File: src/rtl/vram_pkg.sv
// Shared types and default sizes for the VRAM request bridge.
package vram_pkg;

    localparam int VRAM_ADDR_W = 16;
    localparam int VRAM_DATA_W = 16;
    localparam int VRAM_DEPTH  = 4;

    // Bridge sequencer states
    typedef enum logic [1:0] {
        IDLE    = 2'd0,
        WR_REQ  = 2'd1,
        RD_REQ  = 2'd2,
        RD_WAIT = 2'd3
    } bridge_state_t;

    // One queued write: target address plus data
    typedef struct packed {
        logic [VRAM_ADDR_W-1:0] addr;
        logic [VRAM_DATA_W-1:0] data;
    } wr_entry_t;

endpackage

File: src/rtl/sync_fifo.sv
// Small synchronous show-ahead FIFO with wrap-bit pointers.
// A push while full is dropped even if a pop happens in the same cycle.
module sync_fifo #(
    parameter int WIDTH = 8,
    parameter int DEPTH = 4
) (
    input  logic                     clk,
    input  logic                     reset,
    input  logic                     push,
    input  logic [WIDTH-1:0]         din,
    input  logic                     pop,
    output logic [WIDTH-1:0]         dout,
    output logic                     full,
    output logic                     empty,
    output logic [$clog2(DEPTH):0]   count
);

    localparam int PW = $clog2(DEPTH) + 1;
    localparam int AW = PW - 1;

    logic [PW-1:0]    wr_ptr_q, wr_ptr_d;
    logic [PW-1:0]    rd_ptr_q, rd_ptr_d;
    logic [WIDTH-1:0] mem_q [DEPTH];
    logic             push_ok;
    logic             pop_ok;

    assign full    = (wr_ptr_q[PW-1] != rd_ptr_q[PW-1]) &&
                     (wr_ptr_q[AW-1:0] == rd_ptr_q[AW-1:0]);
    assign empty   = (wr_ptr_q == rd_ptr_q);
    assign count   = wr_ptr_q - rd_ptr_q;
    assign push_ok = push && !full;
    assign pop_ok  = pop && !empty;
    assign dout    = empty ? '0 : mem_q[rd_ptr_q[AW-1:0]];

    // Advance pointers on accepted push/pop; natural wrap gives modulo 2*DEPTH
    always_comb begin
        wr_ptr_d = wr_ptr_q;
        rd_ptr_d = rd_ptr_q;
        if (push_ok) begin
            wr_ptr_d = wr_ptr_q + PW'(1);
        end
        if (pop_ok) begin
            rd_ptr_d = rd_ptr_q + PW'(1);
        end
    end

    // Pointer registers, cleared by reset
    always_ff @(posedge clk or negedge reset) begin
        if (!reset) begin
            wr_ptr_q <= '0;
            rd_ptr_q <= '0;
        end else begin
            wr_ptr_q <= wr_ptr_d;
            rd_ptr_q <= rd_ptr_d;
        end
    end

    // Storage array; contents are only visible while non-empty
    always_ff @(posedge clk) begin
        if (push_ok) begin
            mem_q[wr_ptr_q[AW-1:0]] <= din;
        end
    end

endmodule

File: src/rtl/vram_req_bridge.sv
// Queues VRAM client writes and reads and serialises them onto a
// single-port memory request interface; read data returns via a FIFO.
module vram_req_bridge
    import vram_pkg::*;
#(
    parameter int ADDR_W = VRAM_ADDR_W,
    parameter int DATA_W = VRAM_DATA_W,
    parameter int DEPTH  = VRAM_DEPTH
) (
    input  logic              clk,
    input  logic              reset,
    input  logic              write,
    input  logic [ADDR_W-1:0] writeaddr,
    input  logic [DATA_W-1:0] writedata,
    output logic              wr_full,
    input  logic              read,
    input  logic [ADDR_W-1:0] readaddr,
    input  logic              rd_pop,
    output logic [DATA_W-1:0] readdata,
    output logic              rd_empty,
    output logic              mem_req,
    output logic              mem_we,
    output logic [ADDR_W-1:0] mem_addr,
    output logic [DATA_W-1:0] mem_wdata,
    input  logic              mem_ack,
    input  logic              mem_rvalid,
    input  logic [DATA_W-1:0] mem_rdata,
    output logic              overflow
);

    localparam int PW = $clog2(DEPTH) + 1;

    bridge_state_t     state_q, state_d;
    logic              last_wr_q, last_wr_d;
    logic              mem_req_q, mem_req_d;
    logic              mem_we_q, mem_we_d;
    logic [ADDR_W-1:0] mem_addr_q, mem_addr_d;
    logic [DATA_W-1:0] mem_wdata_q, mem_wdata_d;
    logic              overflow_q, overflow_d;

    wr_entry_t         wf_din, wf_dout;
    logic              wf_full, wf_empty, wf_pop;
    logic [PW-1:0]     wf_count_unused;
    logic [ADDR_W-1:0] raf_dout;
    logic              raf_full, raf_empty, raf_pop;
    logic [PW-1:0]     raf_count_unused;
    logic              rdf_full_unused, rdf_empty, rdf_push;
    logic [PW-1:0]     rdf_count;

    logic              outstanding;
    logic [PW:0]       credit_sum;
    logic              rd_credit;
    logic              grant_wr;
    logic              grant_rd;

    assign wf_din = '{addr: writeaddr, data: writedata};

    sync_fifo #(.WIDTH($bits(wr_entry_t)), .DEPTH(DEPTH)) u_wf (
        .clk(clk), .reset(reset),
        .push(write), .din(wf_din), .pop(wf_pop), .dout(wf_dout),
        .full(wf_full), .empty(wf_empty), .count(wf_count_unused)
    );

    sync_fifo #(.WIDTH(ADDR_W), .DEPTH(DEPTH)) u_raf (
        .clk(clk), .reset(reset),
        .push(read), .din(readaddr), .pop(raf_pop), .dout(raf_dout),
        .full(raf_full), .empty(raf_empty), .count(raf_count_unused)
    );

    sync_fifo #(.WIDTH(DATA_W), .DEPTH(DEPTH)) u_rdf (
        .clk(clk), .reset(reset),
        .push(rdf_push), .din(mem_rdata), .pop(rd_pop), .dout(readdata),
        .full(rdf_full_unused), .empty(rdf_empty), .count(rdf_count)
    );

    // Read credit and write/read arbitration with alternating last-grant
    always_comb begin
        outstanding = (state_q == RD_REQ) || (state_q == RD_WAIT);
        credit_sum  = {1'b0, rdf_count} + {{PW{1'b0}}, outstanding};
        rd_credit   = !raf_empty && (credit_sum < (PW+1)'(DEPTH));
        grant_wr    = !wf_empty && (!rd_credit || !last_wr_q);
        grant_rd    = rd_credit && (wf_empty || last_wr_q);
    end

    // Next-state logic
    always_comb begin
        state_d   = state_q;
        last_wr_d = last_wr_q;
        case (state_q)
            IDLE: begin
                if (grant_wr) begin
                    state_d   = WR_REQ;
                    last_wr_d = 1'b1;
                end else if (grant_rd) begin
                    state_d   = RD_REQ;
                    last_wr_d = 1'b0;
                end
            end
            WR_REQ:  if (mem_ack)    state_d = IDLE;
            RD_REQ:  if (mem_ack)    state_d = RD_WAIT;
            RD_WAIT: if (mem_rvalid) state_d = IDLE;
            default: state_d = IDLE;
        endcase
    end

    // Output/datapath logic: load request registers, FIFO strobes, sticky overflow
    always_comb begin
        mem_req_d   = mem_req_q;
        mem_we_d    = mem_we_q;
        mem_addr_d  = mem_addr_q;
        mem_wdata_d = mem_wdata_q;
        wf_pop      = 1'b0;
        raf_pop     = 1'b0;
        rdf_push    = 1'b0;
        overflow_d  = overflow_q | (write & wf_full) | (read & raf_full);
        case (state_q)
            IDLE: begin
                if (grant_wr) begin
                    mem_req_d   = 1'b1;
                    mem_we_d    = 1'b1;
                    mem_addr_d  = wf_dout.addr;
                    mem_wdata_d = wf_dout.data;
                end else if (grant_rd) begin
                    mem_req_d  = 1'b1;
                    mem_we_d   = 1'b0;
                    mem_addr_d = raf_dout;
                end
            end
            WR_REQ: begin
                if (mem_ack) begin
                    mem_req_d = 1'b0;
                    wf_pop    = 1'b1;
                end
            end
            RD_REQ: begin
                if (mem_ack) begin
                    mem_req_d = 1'b0;
                    raf_pop   = 1'b1;
                end
            end
            RD_WAIT: begin
                if (mem_rvalid) begin
                    rdf_push = 1'b1;
                end
            end
            default: ;
        endcase
    end

    // State and registered outputs
    always_ff @(posedge clk or negedge reset) begin
        if (!reset) begin
            state_q     <= IDLE;
            last_wr_q   <= 1'b0;
            mem_req_q   <= 1'b0;
            mem_we_q    <= 1'b0;
            mem_addr_q  <= '0;
            mem_wdata_q <= '0;
            overflow_q  <= 1'b0;
        end else begin
            state_q     <= state_d;
            last_wr_q   <= last_wr_d;
            mem_req_q   <= mem_req_d;
            mem_we_q    <= mem_we_d;
            mem_addr_q  <= mem_addr_d;
            mem_wdata_q <= mem_wdata_d;
            overflow_q  <= overflow_d;
        end
    end

    assign mem_req   = mem_req_q;
    assign mem_we    = mem_we_q;
    assign mem_addr  = mem_addr_q;
    assign mem_wdata = mem_wdata_q;
    assign overflow  = overflow_q;
    assign wr_full   = wf_full;
    assign rd_empty  = rdf_empty;

endmodule

File: config.mk
export PLATFORM = ihp-sg13g2
export DESIGN_NAME = vram_req_bridge
export DESIGN_NICKNAME = d
export VERILOG_FILES = /design/src/rtl/vram_pkg.sv /design/src/rtl/sync_fifo.sv /design/src/rtl/vram_req_bridge.sv
export SDC_FILE = /design/constraint.sdc
export NUM_CORES = 1
export LEC_CHECK = 0
export BUFFER_PORTS_ARGS = -buffer_cell sg13g2_buf_2
export CORE_UTILIZATION = 55
export CTS_CLUSTER_DIAMETER = 40
export DETAILED_ROUTE_END_ITERATION = 16
export HOLD_SLACK_MARGIN = 0.05
export PLACE_DENSITY = 0.77
export SYNTH_ARGS = -nofsm -noshare
export SYNTH_HDL_FRONTEND = slang
export SYNTH_SLANG_ARGS = --single-unit
File: constraint.sdc
create_clock -name clk -period 3.4 [get_ports clk]
set_clock_uncertainty 0.05 [all_clocks]
set_input_delay 0.51 -clock clk [delete_from_list [all_inputs] [get_ports clk]]
set_output_delay 0.51 -clock clk [all_outputs]
set_load 0.03 [all_outputs]
## Yosys cells after proc, flatten, opt, wreduce, memory -nomap -nowiden

Memory sizes are Yosys's and may differ from the RTL's.
Cells that the tools add are included.

| cells by class | value |
|---|---|
| add/sub/neg operators | 8 |
| multipliers | 0 |
| divide/modulo/power cells | 0 |
| order comparisons | 1 |
| equal/unequal tests | 17 |
| shifts and indexed selects | 0 |
| mux-type cells | 28 |
| bitwise gates (word level) | 4 |
| reductions and logical operators | 31 |

Operator list:

| operator | count |
|---|---|
| 2-to-1 mux 16 bit | 4 |
| 2-to-1 mux 32 bit | 1 |
| adder 3 x 1 -> 3 bit, second input constant | 6 |
| 2-to-1 mux 1 bit | 16 |
| logical AND 1 bit | 12 |
| 2-to-1 mux 2 bit | 5 |
| equality test 3 bit | 3 |
| zero test 1 bit | 8 |
| one-hot mux 2 bit (4 select lines) | 1 |
| equality test 2 bit | 3 |
| inequality test 2 bit, second input constant | 3 |
| adder 3 x 1 -> 4 bit | 1 |
| equality test 2 bit, second input constant | 2 |
| less-than comparator 4 x 3 -> 1 bit, second input constant | 1 |
| AND reduction 2 bit | 2 |
| AND reduction 4 bit | 1 |
| nonzero test 2 bit | 2 |
| logical OR 1 bit | 3 |
| inequality test 1 bit | 3 |
| inequality test 3 bit, second input constant | 1 |
| AND reduction 3 bit | 1 |
| subtractor 3 bit | 1 |
| bitwise AND 1 bit | 2 |
| equality test 2 x 1 -> 1 bit, second input constant | 1 |
| other kinds (5) | 6 |

| word-level totals | value |
|---|---|
| bits in registers | 55 |
| bits in latches | 0 |
| RAM bits | 256 |
| bits in read-only memories | 0 |
| bits of input ports | 71 |
| output and inout bits | 53 |
| logic and storage cells | 104 |
| memories kept | 3 |

Memory list:

| memory | depth | width | rd ports | clocked after Yosys merged registers in | wr ports | RTL line | RTL |
|---|---|---|---|---|---|---|---|
| u_wf.mem_q | 4 | 32 | 1 | 0 | 1 | sync_fifo.sv:23 | `logic [WIDTH-1:0] mem_q [DEPTH];` |
| u_raf.mem_q | 4 | 16 | 1 | 0 | 1 | sync_fifo.sv:23 |  |
| u_rdf.mem_q | 4 | 16 | 1 | 0 | 1 | sync_fifo.sv:23 |  |

## Depth between registers and ports, before layout

Gate-level depths: netlist (run 1).

| logic depth | value |
|---|---|
| word-level depth | 10 |
| mapped depth | 10 |
| gate-level depth less buffers | 6 |

## Cells and area by module

A second synthesis (run 1) with hierarchy kept.

| second synthesis, totals | value |
|---|---|
| cell total of the unflattened synthesis | 1010 |
| area, all modules | 26208.3 um^2 |

Modules (own cells, without submodules):

| module | instances | cells an instance | area an instance (um^2) | seq. area each (um^2) |
|---|---|---|---|---|
| sync_fifo at u_raf ... | 2 | 220 | 5929.5 | 3429.2 |
| sync_fifo at u_wf | 1 | 395 | 11142.2 | 6564.5 |
| vram_req_bridge | 1 | 175 | 3207.2 | 1812.6 |

## Worst setup path after synthesis (run 1)

Ideal clock, no wire load.

| timing | value |
|---|---|
| kind | reg2out |
| start | reg u_rdf.rd_ptr_q[0] |
| end | out readdata[0] |
| arrival time | 1.185 ns |
| data required time | 2.840 ns |
| path slack | 1.655 ns |
| cell stages (with the launch flop) | 5 |
| buffers on the path | 2 |
| path through | dfrbpq_1 buf_1 buf_2 mux4_1 and2_1 |

| between the ends | value |
|---|---|
| word-level cells in the longest chain between the ends | 2 |
| elaborated cells between the ends (all ways) | 3 |
| classes of those cells | eq/ne (1); mux (1); memory (1) |

RTL lines:

| what | RTL line | RTL |
|---|---|---|
| from (decl) | sync_fifo.sv:22 | `logic [PW-1:0] rd_ptr_q, rd_ptr_d;` |
| from (signal assigned) | sync_fifo.sv:54 | `rd_ptr_q <= rd_ptr_d;` |
| memory read (4 x 16 bit) or equality test 3 bit (tied branches) | n/a |  |
| 2-to-1 mux 16 bit (*) | sync_fifo.sv:33 | `assign dout = empty ? '0 : mem_q[rd_ptr_q[AW-1:0]];` |
| to (decl) | vram_req_bridge.sv:19 | `output logic [DATA_W-1:0] readdata,` |

Mark *: on every way between the ends. The rest lies on a longest branch, timed or not.

## Worst setup path in the final report (run 1)

| timing | value |
|---|---|
| start | reg u_rdf.rd_ptr_q[0] |
| end | out readdata[1] |

Same word-level chain as after synthesis.

==> summary.txt, run 1 <==
Wire per inst - 30.5 um
Syn-to-layout area delta - 27.3%
RR Endpoint - u_wf.mem_q[1][6]$_DFFE_PP_
# DRC - 0
Element type at the critical path end - output port
Status - complete, but fails checks
Slew @ Worst Pin - 0.748 ns
F_max - 422 MHz
Max-fanout violation count - 1
Proportion of layout cells with a drive suffix above 1 - 16.5%
CTS resizes - 0
Ys flop type - dfrbpq_1
Max_slew headroom - 70.2%
Reg2Reg Setup Slack - 1.44 ns
Clock latency on the worst-skew pair - 0.39 ns
Setup_tns - 0 ns
Io pins - 124
First-pass GRT wire length - 66800 um
Final Max Slew Viols - 0
Final Wtd Congestion - 0.485
WL Metal2 - 23800 um
Clock Tree Buf Depth - 3
Multi-input gate area - 0.00931 mm2
Rows - 56
Hold path depth - 2
IO Port Bufs - 123
Synth top cells by count - dfrbpq_1 (311), mux2_1 (273), mux4_1 (64)
Fin cells - 1419
Worst hold path class - reg -> reg
Compound-Gate Fraction of Synth Area - 2.31%
Initial antenna violation count - 0
Crit start category - flop
Tmin final - 2.37 ns
Die width - 250 um
Initial Util - 55.9%
Pwr dens - 574 mW/mm2
Final WL - 43300 um
VDD IR max - 6.61 mV
CTS tree - done
Reg clk slew, reported paths - 0.02 ns
Number of distinct library cells after synthesis - 31
Hold Violations, Final - 0
Post-DP HPWL - 31600 um
Synth top area share - 60.0%
Mux cell area share after synthesis - 29.1%
Worst hold slack - 0.238 ns
Nets@finish - 1451
Placed inst area - 0.0281 mm2
# Taps - 0
Cell count after placement - 1302
1st-iter DRT viols - 393
Overall Power - 18.6 mW
Final Setup Violations - 0
Post-synthesis instance total - 919
Largest area contributor in the netlist - dfrbpq_1
Reg2Reg Launch Point - u_wf.rd_ptr_q[0]$_DFFE_PN0P_
Setup Crit Path Kind - reg -> out
Die height - 250 um
FF+latch count, synth - 311
Vias in the first global route - 9186
Floorplan Core Area - 0.0454 mm2
# Post-CTS Setup Buffers - 0
Worst EP arrival - 1.81 ns
Hold_buf cts - 0
Leak - 1120 nW
Warnings from Yosys - 1
Failing checks - max-fanout violations
Die area - 0.0624 mm2
CP max FO - 7
Gr ovfl total - 0
Count leader, synth - dfrbpq_1
CTS buffer count - 76
Root Buffer - buf_8
Largest net degree at the start of global routing - 17
Top cells by area, synth - dfrbpq_1 (60%), mux2_1 (20%), mux4_1 (9.6%)
Fillers - 1778
Largest family of logic cells by synthesized area - multiplexers
Via count - 8150
Post-layout instance area - 0.0323 mm2
Hold_sp - mem_addr[10]$_DFFE_PN0P_
GRT Total Usage - 9.27%
Register area share after synthesis - 60.0%
Tcrit/Tclk final - 69.6%
Synthesized-area fraction occupied by xor and xnor cells - 1.54%
Syn avg cell area - 27.6 um2
Metal4 Wirelength - 627 um
CTS H-tree lvls - 4
Worst Hold End - mem_addr[10]$_DFFE_PN0P_
Antenna cells - 0
Register Area - 0.0152 mm2
Post-Syn Area - 0.0254 mm2
CTS sink count - 311
Vias/cell - 5.74
RSZ-0062 raised after global routing - false
Drt pass-1 iters - 4
Worst Reg-to-Reg Cells - 8
Number of routed nets with antenna violations - 0
Simple-gate share of the synthesized area - 3.69%
Number of max-cap violations - 0
CP required - 2.84 ns
DR WL Metal3 - 18900 um
state kept, by name (all words and copies together) (netlist names), 16 cells and up:
name / count
mem_addr: 16
mem_wdata: 16
u_raf.mem_q: 64
u_rdf.mem_q: 64
u_wf.mem_q: 128
worst max path at each step:
| stage | from | endpoint | slack, ns | depth (start not counted) |
|---|---|---|---|---|
| after global placement | u_wf.rd_ptr_q[0]$_DFFE_PN0P_ | u_wf.mem_q[1][10]$_DFFE_PP_ | 1.45 | 8 |
| final | u_rdf.rd_ptr_q[0]$_DFFE_PN0P_ | readdata[1] | 1.03 | 5 |
| after detailed placement | u_wf.rd_ptr_q[0]$_DFFE_PN0P_ | u_wf.mem_q[1][6]$_DFFE_PP_ | 1.43 | 8 |
| after CTS | u_rdf.rd_ptr_q[0]$_DFFE_PN0P_ | readdata[1] | 1.01 | 5 |
| after floorplan | u_rdf.rd_ptr_q[0]$_DFFE_PN0P_ | readdata[0] | 1.65 | 4 |
| after global routing | u_rdf.wr_ptr_q[1]$_DFFE_PN0P_ | readdata[8] | 0.90 | 5 |
critical path, stage by stage, from the launching register on:
cell and delay (ns):
dfrbpq_1 0.31, buf_1 0.35, buf_1 0.28, mux4_1 0.29, and2_1 0.08, buf_2 0.11
cell families (layout without fill, tap and decap cells):
kind of cell | Yosys count | after routing
xor+xnor | 27 | 27
other cells | 1 | 256
buf+inv | 80 | 325
flops | 311 | 311
compound gates | 61 | 61
mux | 337 | 337
simple gates | 102 | 102
routing by layer:
layer	global-route usage (%)	part of all wire (%)	vias to the layer above
Metal1	-	-	4376
Metal2	23.1	55	3698
Metal3	14.6	44	76
Metal4	0.236	1.4	0
Metal5	0	0	-
metrics by stage:
stage / setup WS (ns) / util (%)
after global placement: 1.45 / 61.9
after CTS: 1.01 / 71.2
after global routing: 0.904 / 71.2
after floorplan: 1.65 / -
after detailed placement: 1.43 / 61.9
final: 1.03 / 71.2
where the power goes:
group / total, mW / switching (mW) / internal (mW)
Combinational: 5.04 / 2.20 / 2.85
Sequential: 8.25 / 0.739 / 7.51
Clock: 5.27 / 1.43 / 3.84
cells in the final DEF, fill, tap and decap left out:
master / count
inv_1: 19
and2_1: 53
nand4_1: 2
mux2_1: 273
a21o_1: 1
a21oi_1: 35
and4_1: 1
nor2_1: 4
xor2_1: 6
inv_4: 2
inv_2: 9
nand2_1: 13
nand2b_2: 1
nand2b_1: 3
nand3b_1: 2
buf_1: 75
tiehi: 256
mux4_1: 64
buf_8: 11
buf_16: 84
dfrbpq_1: 311
a22oi_1: 17
buf_2: 125
or2_1: 5
nor2b_1: 3
nor4_1: 1
xnor2_1: 21
nor3_1: 2
o21ai_1: 8
nand3_1: 9
nor3_2: 2
or3_1: 1
layout make-up:
type                            instances  share of cell area, %
Tie cell                              256                   5.75
Clock inverter                         22                  0.454
Timing Repair Buffer                  200                   5.19
Clock buffer                           95                   12.6
Sequential cell                       311                   47.1
Multi-Input combinational cell        527                   28.8
Inverter                                8                  0.135
No activity file was read; power rests on OpenSTA's default activity.
==> inputs of run 2 (changes only) <==
==> constraint.sdc (replaced) <==
create_clock -name clk -period 2.5 [get_ports clk]
set_clock_uncertainty 0.05 [all_clocks]
set_input_delay 0.375 -clock clk [delete_from_list [all_inputs] [get_ports clk]]
set_output_delay 0.375 -clock clk [all_outputs]
set_load 0.03 [all_outputs]
==> summary.txt, run 2 (synthesized netlist as in run 1, its figures left out) <==
Status - complete, but fails checks
Failing checks - max-fanout violations
Tmin final - 2.17 ns
Leak - 1100 nW
# DRC - 0
Commonest non-fill, non-tap cell in the layout - dfrbpq_1
1st-iter DRT viols - 392
Rows - 56
Io pins - 124
IO Port Bufs - 123
Proportion of layout cells with a drive suffix above 1 - 16.7%
Worst hold path class - in -> reg
Antenna cells - 0
Worst EP arrival - 1.75 ns
GRT Total Usage - 9.33%
First-pass GRT wire length - 67200 um
Max_slew headroom - 76.7%
Final Max Slew Viols - 0
Crit-path max cell delay - 0.21 ns
Element type at the critical path end - output port
Tcrit/Tclk final - 86.8%
CTS H-tree lvls - 4
Post-DP HPWL - 32200 um
Cell count after placement - 1307
Commonest non-fill, non-tap cells in the layout - dfrbpq_1 (311), mux2_1 (273), tiehi (256)
F_max - 461 MHz
Pwr dens - 780 mW/mm2
Max-fanout violation count - 1
Via count - 8296
Final Wtd Congestion - 0.484
Largest net degree at the start of global routing - 17
Initial Util - 55.9%
Drt pass-1 iters - 4
Final Setup Violations - 0
Clock latency on the worst-skew pair - 0.39 ns
Die height - 250 um
Slowest CP cell - buf_1
Crit path top cell by count - buf_1
Metal4 Wirelength - 877 um
WL Metal2 - 23700 um
Die width - 250 um
Gr ovfl total - 0
Clock Tree Buf Depth - 3
CTS tree - done
Number of routed nets with antenna violations - 0
Hold_buf cts - 0
Worst-path cell chain - buf_1, buf_1, buf_1, buf_1, mux4_1, and2_1, buf_2
Hold Violations, Final - 0
Vias in the first global route - 9171
# Post-CTS Setup Buffers - 0
Wire per inst - 30.7 um
Die area - 0.0624 mm2
Nets@finish - 1456
CTS sink count - 311
CP max FO - 8
Fin cells - 1426
Crit start category - flop
Initial antenna violation count - 0
Syn-to-layout area delta - 27.5%
Max FFs per register - 128
Root Buffer - buf_8
Floorplan Core Area - 0.0454 mm2
Multi-input gate area - 0.00931 mm2
VDD IR max - 15.7 mV
Reg clk slew, reported paths - 0.02 ns
Number of max-cap violations - 0
Register Area - 0.0152 mm2
Fillers - 1844
RSZ-0062 raised after global routing - false
CP required - 2.08 ns
Setup_tns - 0 ns
CTS buffer count - 76
Vias/cell - 5.82
Final WL - 43800 um
# Taps - 0
CTS resizes - 0
Top Layer Used - Metal5
Worst hold slack - 0.144 ns
DR WL Metal3 - 19200 um
Setup Crit Path Kind - reg -> out
Slew @ Worst Pin - 0.584 ns
==> run 2: cell type report <==
| type | count | area share (%) |
|---|---|---|
| clock buffers | 91 | 12.3 |
| clock inverters | 28 | 0.639 |
| inverters | 8 | 0.134 |
| multi-input cells | 527 | 28.7 |
| flip-flops and latches | 311 | 47.0 |
| tie cells | 256 | 5.74 |
| repair buffers | 205 | 5.36 |
==> run 2: through the flow <==
stage / utilization, % / total power [mW] / worst slack [ns] / area [um2]
2_1_floorplan: - / 16.5 / 0.890 / 27200
3_3_place_gp: 62.0 / 18.0 / 0.614 / 28200
3_5_place_dp: 62.0 / 18.2 / 0.608 / 28200
4_1_cts: 71.3 / 25.4 / 0.320 / 32400
5_1_grt: 71.3 / 26.3 / 0.208 / 32400
6_report: 71.3 / 25.3 / 0.330 / 32400
==> run 2: critical path: cells and delay by family (launching register included) <==
kind	cells	cell delay (ns)
buffers and inverters	5	0.92
flip-flops	1	0.18
multiplexers	1	0.17
AND/OR/NAND/NOR	1	0.08
==> run 2: path summary, 6_finish.rpt <==
| path | start | end | slack (ns) | cells after the start |
|---|---|---|---|---|
| setup / recovery | u_rdf.rd_ptr_q[1]$_DFFE_PN0P_ | readdata[4] | 0.33 | 7 |
| hold / removal | rd_pop | u_rdf.rd_ptr_q[0]$_DFFE_PN0P_ | 0.14 | 3 |
| setup reg to reg | u_wf.rd_ptr_q[0]$_DFFE_PN0P_ | u_wf.mem_q[1][28]$_DFFE_PP_ | 0.61 | 8 |
| hold reg to reg | u_wf.wr_ptr_q[2]$_DFFE_PN0P_ | u_wf.wr_ptr_q[2]$_DFFE_PN0P_ | 0.24 | 1 |
| max in group asynchronous | reset | overflow$_DFF_PN0_ | 1.63 | 3 |
| min in group asynchronous | reset | u_wf.wr_ptr_q[2]$_DFFE_PN0P_ | 0.20 | 1 |
==> run 2: layer usage <==
metal | vias up | global-route usage, %
Metal5 | - | 0
Metal3 | 103 | 14.7
Metal4 | 2 | 0.174
Metal2 | 3795 | 23.3
Metal1 | 4396 | -
==> run 2: power breakdown <==
| group | total (mW) | internal, mW | switching [mW] |
|---|---|---|---|
| clock | 7.12 | 5.16 | 1.96 |
| combinational | 6.93 | 3.90 | 3.04 |
| sequential | 11.2 | 10.2 | 0.997 |
| total | 25.3 | 19.3 | 5.99 |
==> inputs of run 3 (changes only) <==
--- a/config.mk
+++ b/config.mk
@@ -11,6 +11,9 @@
 export DETAILED_ROUTE_END_ITERATION = 16
 export HOLD_SLACK_MARGIN = 0.05
 export PLACE_DENSITY = 0.77
+export SLEW_MARGIN = 25
 export SYNTH_ARGS = -nofsm -noshare
 export SYNTH_HDL_FRONTEND = slang
+export SYNTH_HIERARCHICAL = 1
 export SYNTH_SLANG_ARGS = --single-unit
+export TNS_END_PERCENT = 100
==> summary.txt, run 3 <==
Commonest non-fill, non-tap cells in the layout - dfrbpq_1 (311), mux2_1 (258), tiehi (256)
Proportion of layout cells with a drive suffix above 1 - 16.2%
Die area - 0.0639 mm2
CP required - 2.08 ns
F_max - 480 MHz
Crit path top cell by count - buf_1
RSZ-0062 raised after global routing - false
Final Wtd Congestion - 0.501
Vias in the first global route - 9536
Die width - 253 um
Io pins - 124
Max_slew headroom - 81.4%
1st-iter DRT viols - 336
Gr ovfl total - 0
Leak - 1180 nW
RR Endpoint - mem_wdata[10]$_DFFE_PN0P_
Clock latency on the worst-skew pair - 0.33 ns
CP startpoint - u_rdf/rd_ptr_q[0]$_DFFE_PN0P_
Tmin final - 2.08 ns
CTS resizes - 0
Slowest CP cell - buf_1
# Taps - 0
Setup_tns - 0 ns
Via count - 8492
Floorplan Core Area - 0.0468 mm2
Worst setup path end - readdata[14]
Vias/cell - 5.65
Crit-path max cell delay - 0.37 ns
CP max FO - 8
GRT Total Usage - 8.68%
VDD IR max - 12.6 mV
Clock Tree Buf Depth - 3
Final Setup Violations - 0
Crit start category - flop
CTS tree - done
Post-DP HPWL - 31700 um
Place WS - 0.482 ns
Reg2Reg Launch Point - u_raf/rd_ptr_q[2]$_DFFE_PN0P_
Pwr dens - 754 mW/mm2
Metal4 Wirelength - 335 um
Initial Util - 55.6%
CTS H-tree lvls - 3
CTS sink count - 311
Largest net degree at the start of global routing - 9
Max-fanout violation count - 0
Number of routed nets with antenna violations - 0
Worst hold path class - in -> reg
Crit path max-delay family - buffers and inverters
Initial antenna violation count - 0
CP Depth - 5
Element type at the critical path end - output port
Slew @ Worst Pin - 0.465 ns
Final WL - 42300 um
WL Metal2 - 23300 um
Worst EP arrival - 1.66 ns
Worst Reg-to-Reg Cells - 9
Rows - 57
Reg2Reg Setup Slack - 0.54 ns
Hold_buf cts - 0
Status - complete, no violations
Die height - 253 um
DR WL Metal3 - 18600 um
Final setup margin - 0.417 ns
Number of max-cap violations - 0
Wire per inst - 28.1 um
Nets@finish - 1534
# DRC - 0
Commonest non-fill, non-tap cell in the layout - dfrbpq_1
Max FFs per register - 128
Overall Power - 24.4 mW
# Post-CTS Setup Buffers - 0
Warnings from Yosys - 6
Post-Syn Area - 0.0261 mm2
Final Max Slew Viols - 0
Worst hold slack - 0.204 ns
Root Buffer - buf_8
IO Port Bufs - 123
Tcrit/Tclk final - 83.3%
Hold Violations, Final - 0
Final core utilization - 69.1%
Syn-to-layout area delta - 24.1%
Worst-path cell chain - buf_1, buf_1, mux4_1, and2_1, buf_2
CTS buffer count - 65
First-pass GRT wire length - 66200 um
WP buf/inv - 3
Syn avg cell area - 26.2 um2
Post-synthesis instance total - 995
Antenna cells - 0
Reg clk slew, reported paths - 0.03 ns
Drt pass-1 iters - 4
Setup Crit Path Kind - reg -> out
run 3: changes by cell type in the layout (fill, tap and decap cells not counted), moves of 13 or more:
cell     previous run  this run
o21ai_1             8        26
inv_1              22        43
mux2_1            273       258
mux2_2              0        14
and2_1             53        67
buf_1              75        93
buf_16             85        62
nor2b_1             3        16
buf_8               6        20
a21oi_1            35        21
run 3: routing by layer:
metal | vias up | part of all wire (%) | track usage (%)
Metal5 | - | 0 | 0
Metal4 | 0 | 0.79 | 0
Metal3 | 61 | 44 | 14.1
Metal2 | 3816 | 55 | 21.4
Metal1 | 4615 | - | -
run 3: power by group:
group / switching (mW) / internal, mW
logic: 3.18 / 4.09
registers: 0.921 / 10.2
clock network: 1.76 / 4.21
total: 5.86 / 18.5
run 3: per-stage QoR:
stage / instances / instance area [um2]
final: 1503 / 32400
after global routing: 1503 / 32400
after floorplan: 1248 / 27900
after detailed placement: 1396 / 28900
after global placement: 1396 / 28900
after CTS: 1503 / 32400
run 3: cell type report:
class	instances	area, um2
multi-input cells	578	9810
fillers	1965	14500
repair buffers	220	1830
inverters	31	169
clock inverters	25	181
tie cells	256	1860
flip-flops and latches	311	15200
clock buffers	82	3280
run 3: worst min path at each step:
stage	endpoint	cells past startpoint	slack [ns]	startpoint
5_1_grt	u_wf/mem_q[0][27]$_DFFE_PP_	2	0.15	writeaddr[11]
2_1_floorplan	u_raf/wr_ptr_q[2]$_DFFE_PN0P_	1	0.21	u_raf/wr_ptr_q[2]$_DFFE_PN0P_
3_5_place_dp	overflow$_DFF_PN0_	1	0.22	overflow$_DFF_PN0_
3_3_place_gp	overflow$_DFF_PN0_	1	0.23	overflow$_DFF_PN0_
4_1_cts	u_wf/mem_q[2][27]$_DFFE_PP_	2	0.18	writeaddr[11]
6_report	u_wf/mem_q[2][27]$_DFFE_PP_	2	0.20	writeaddr[11]
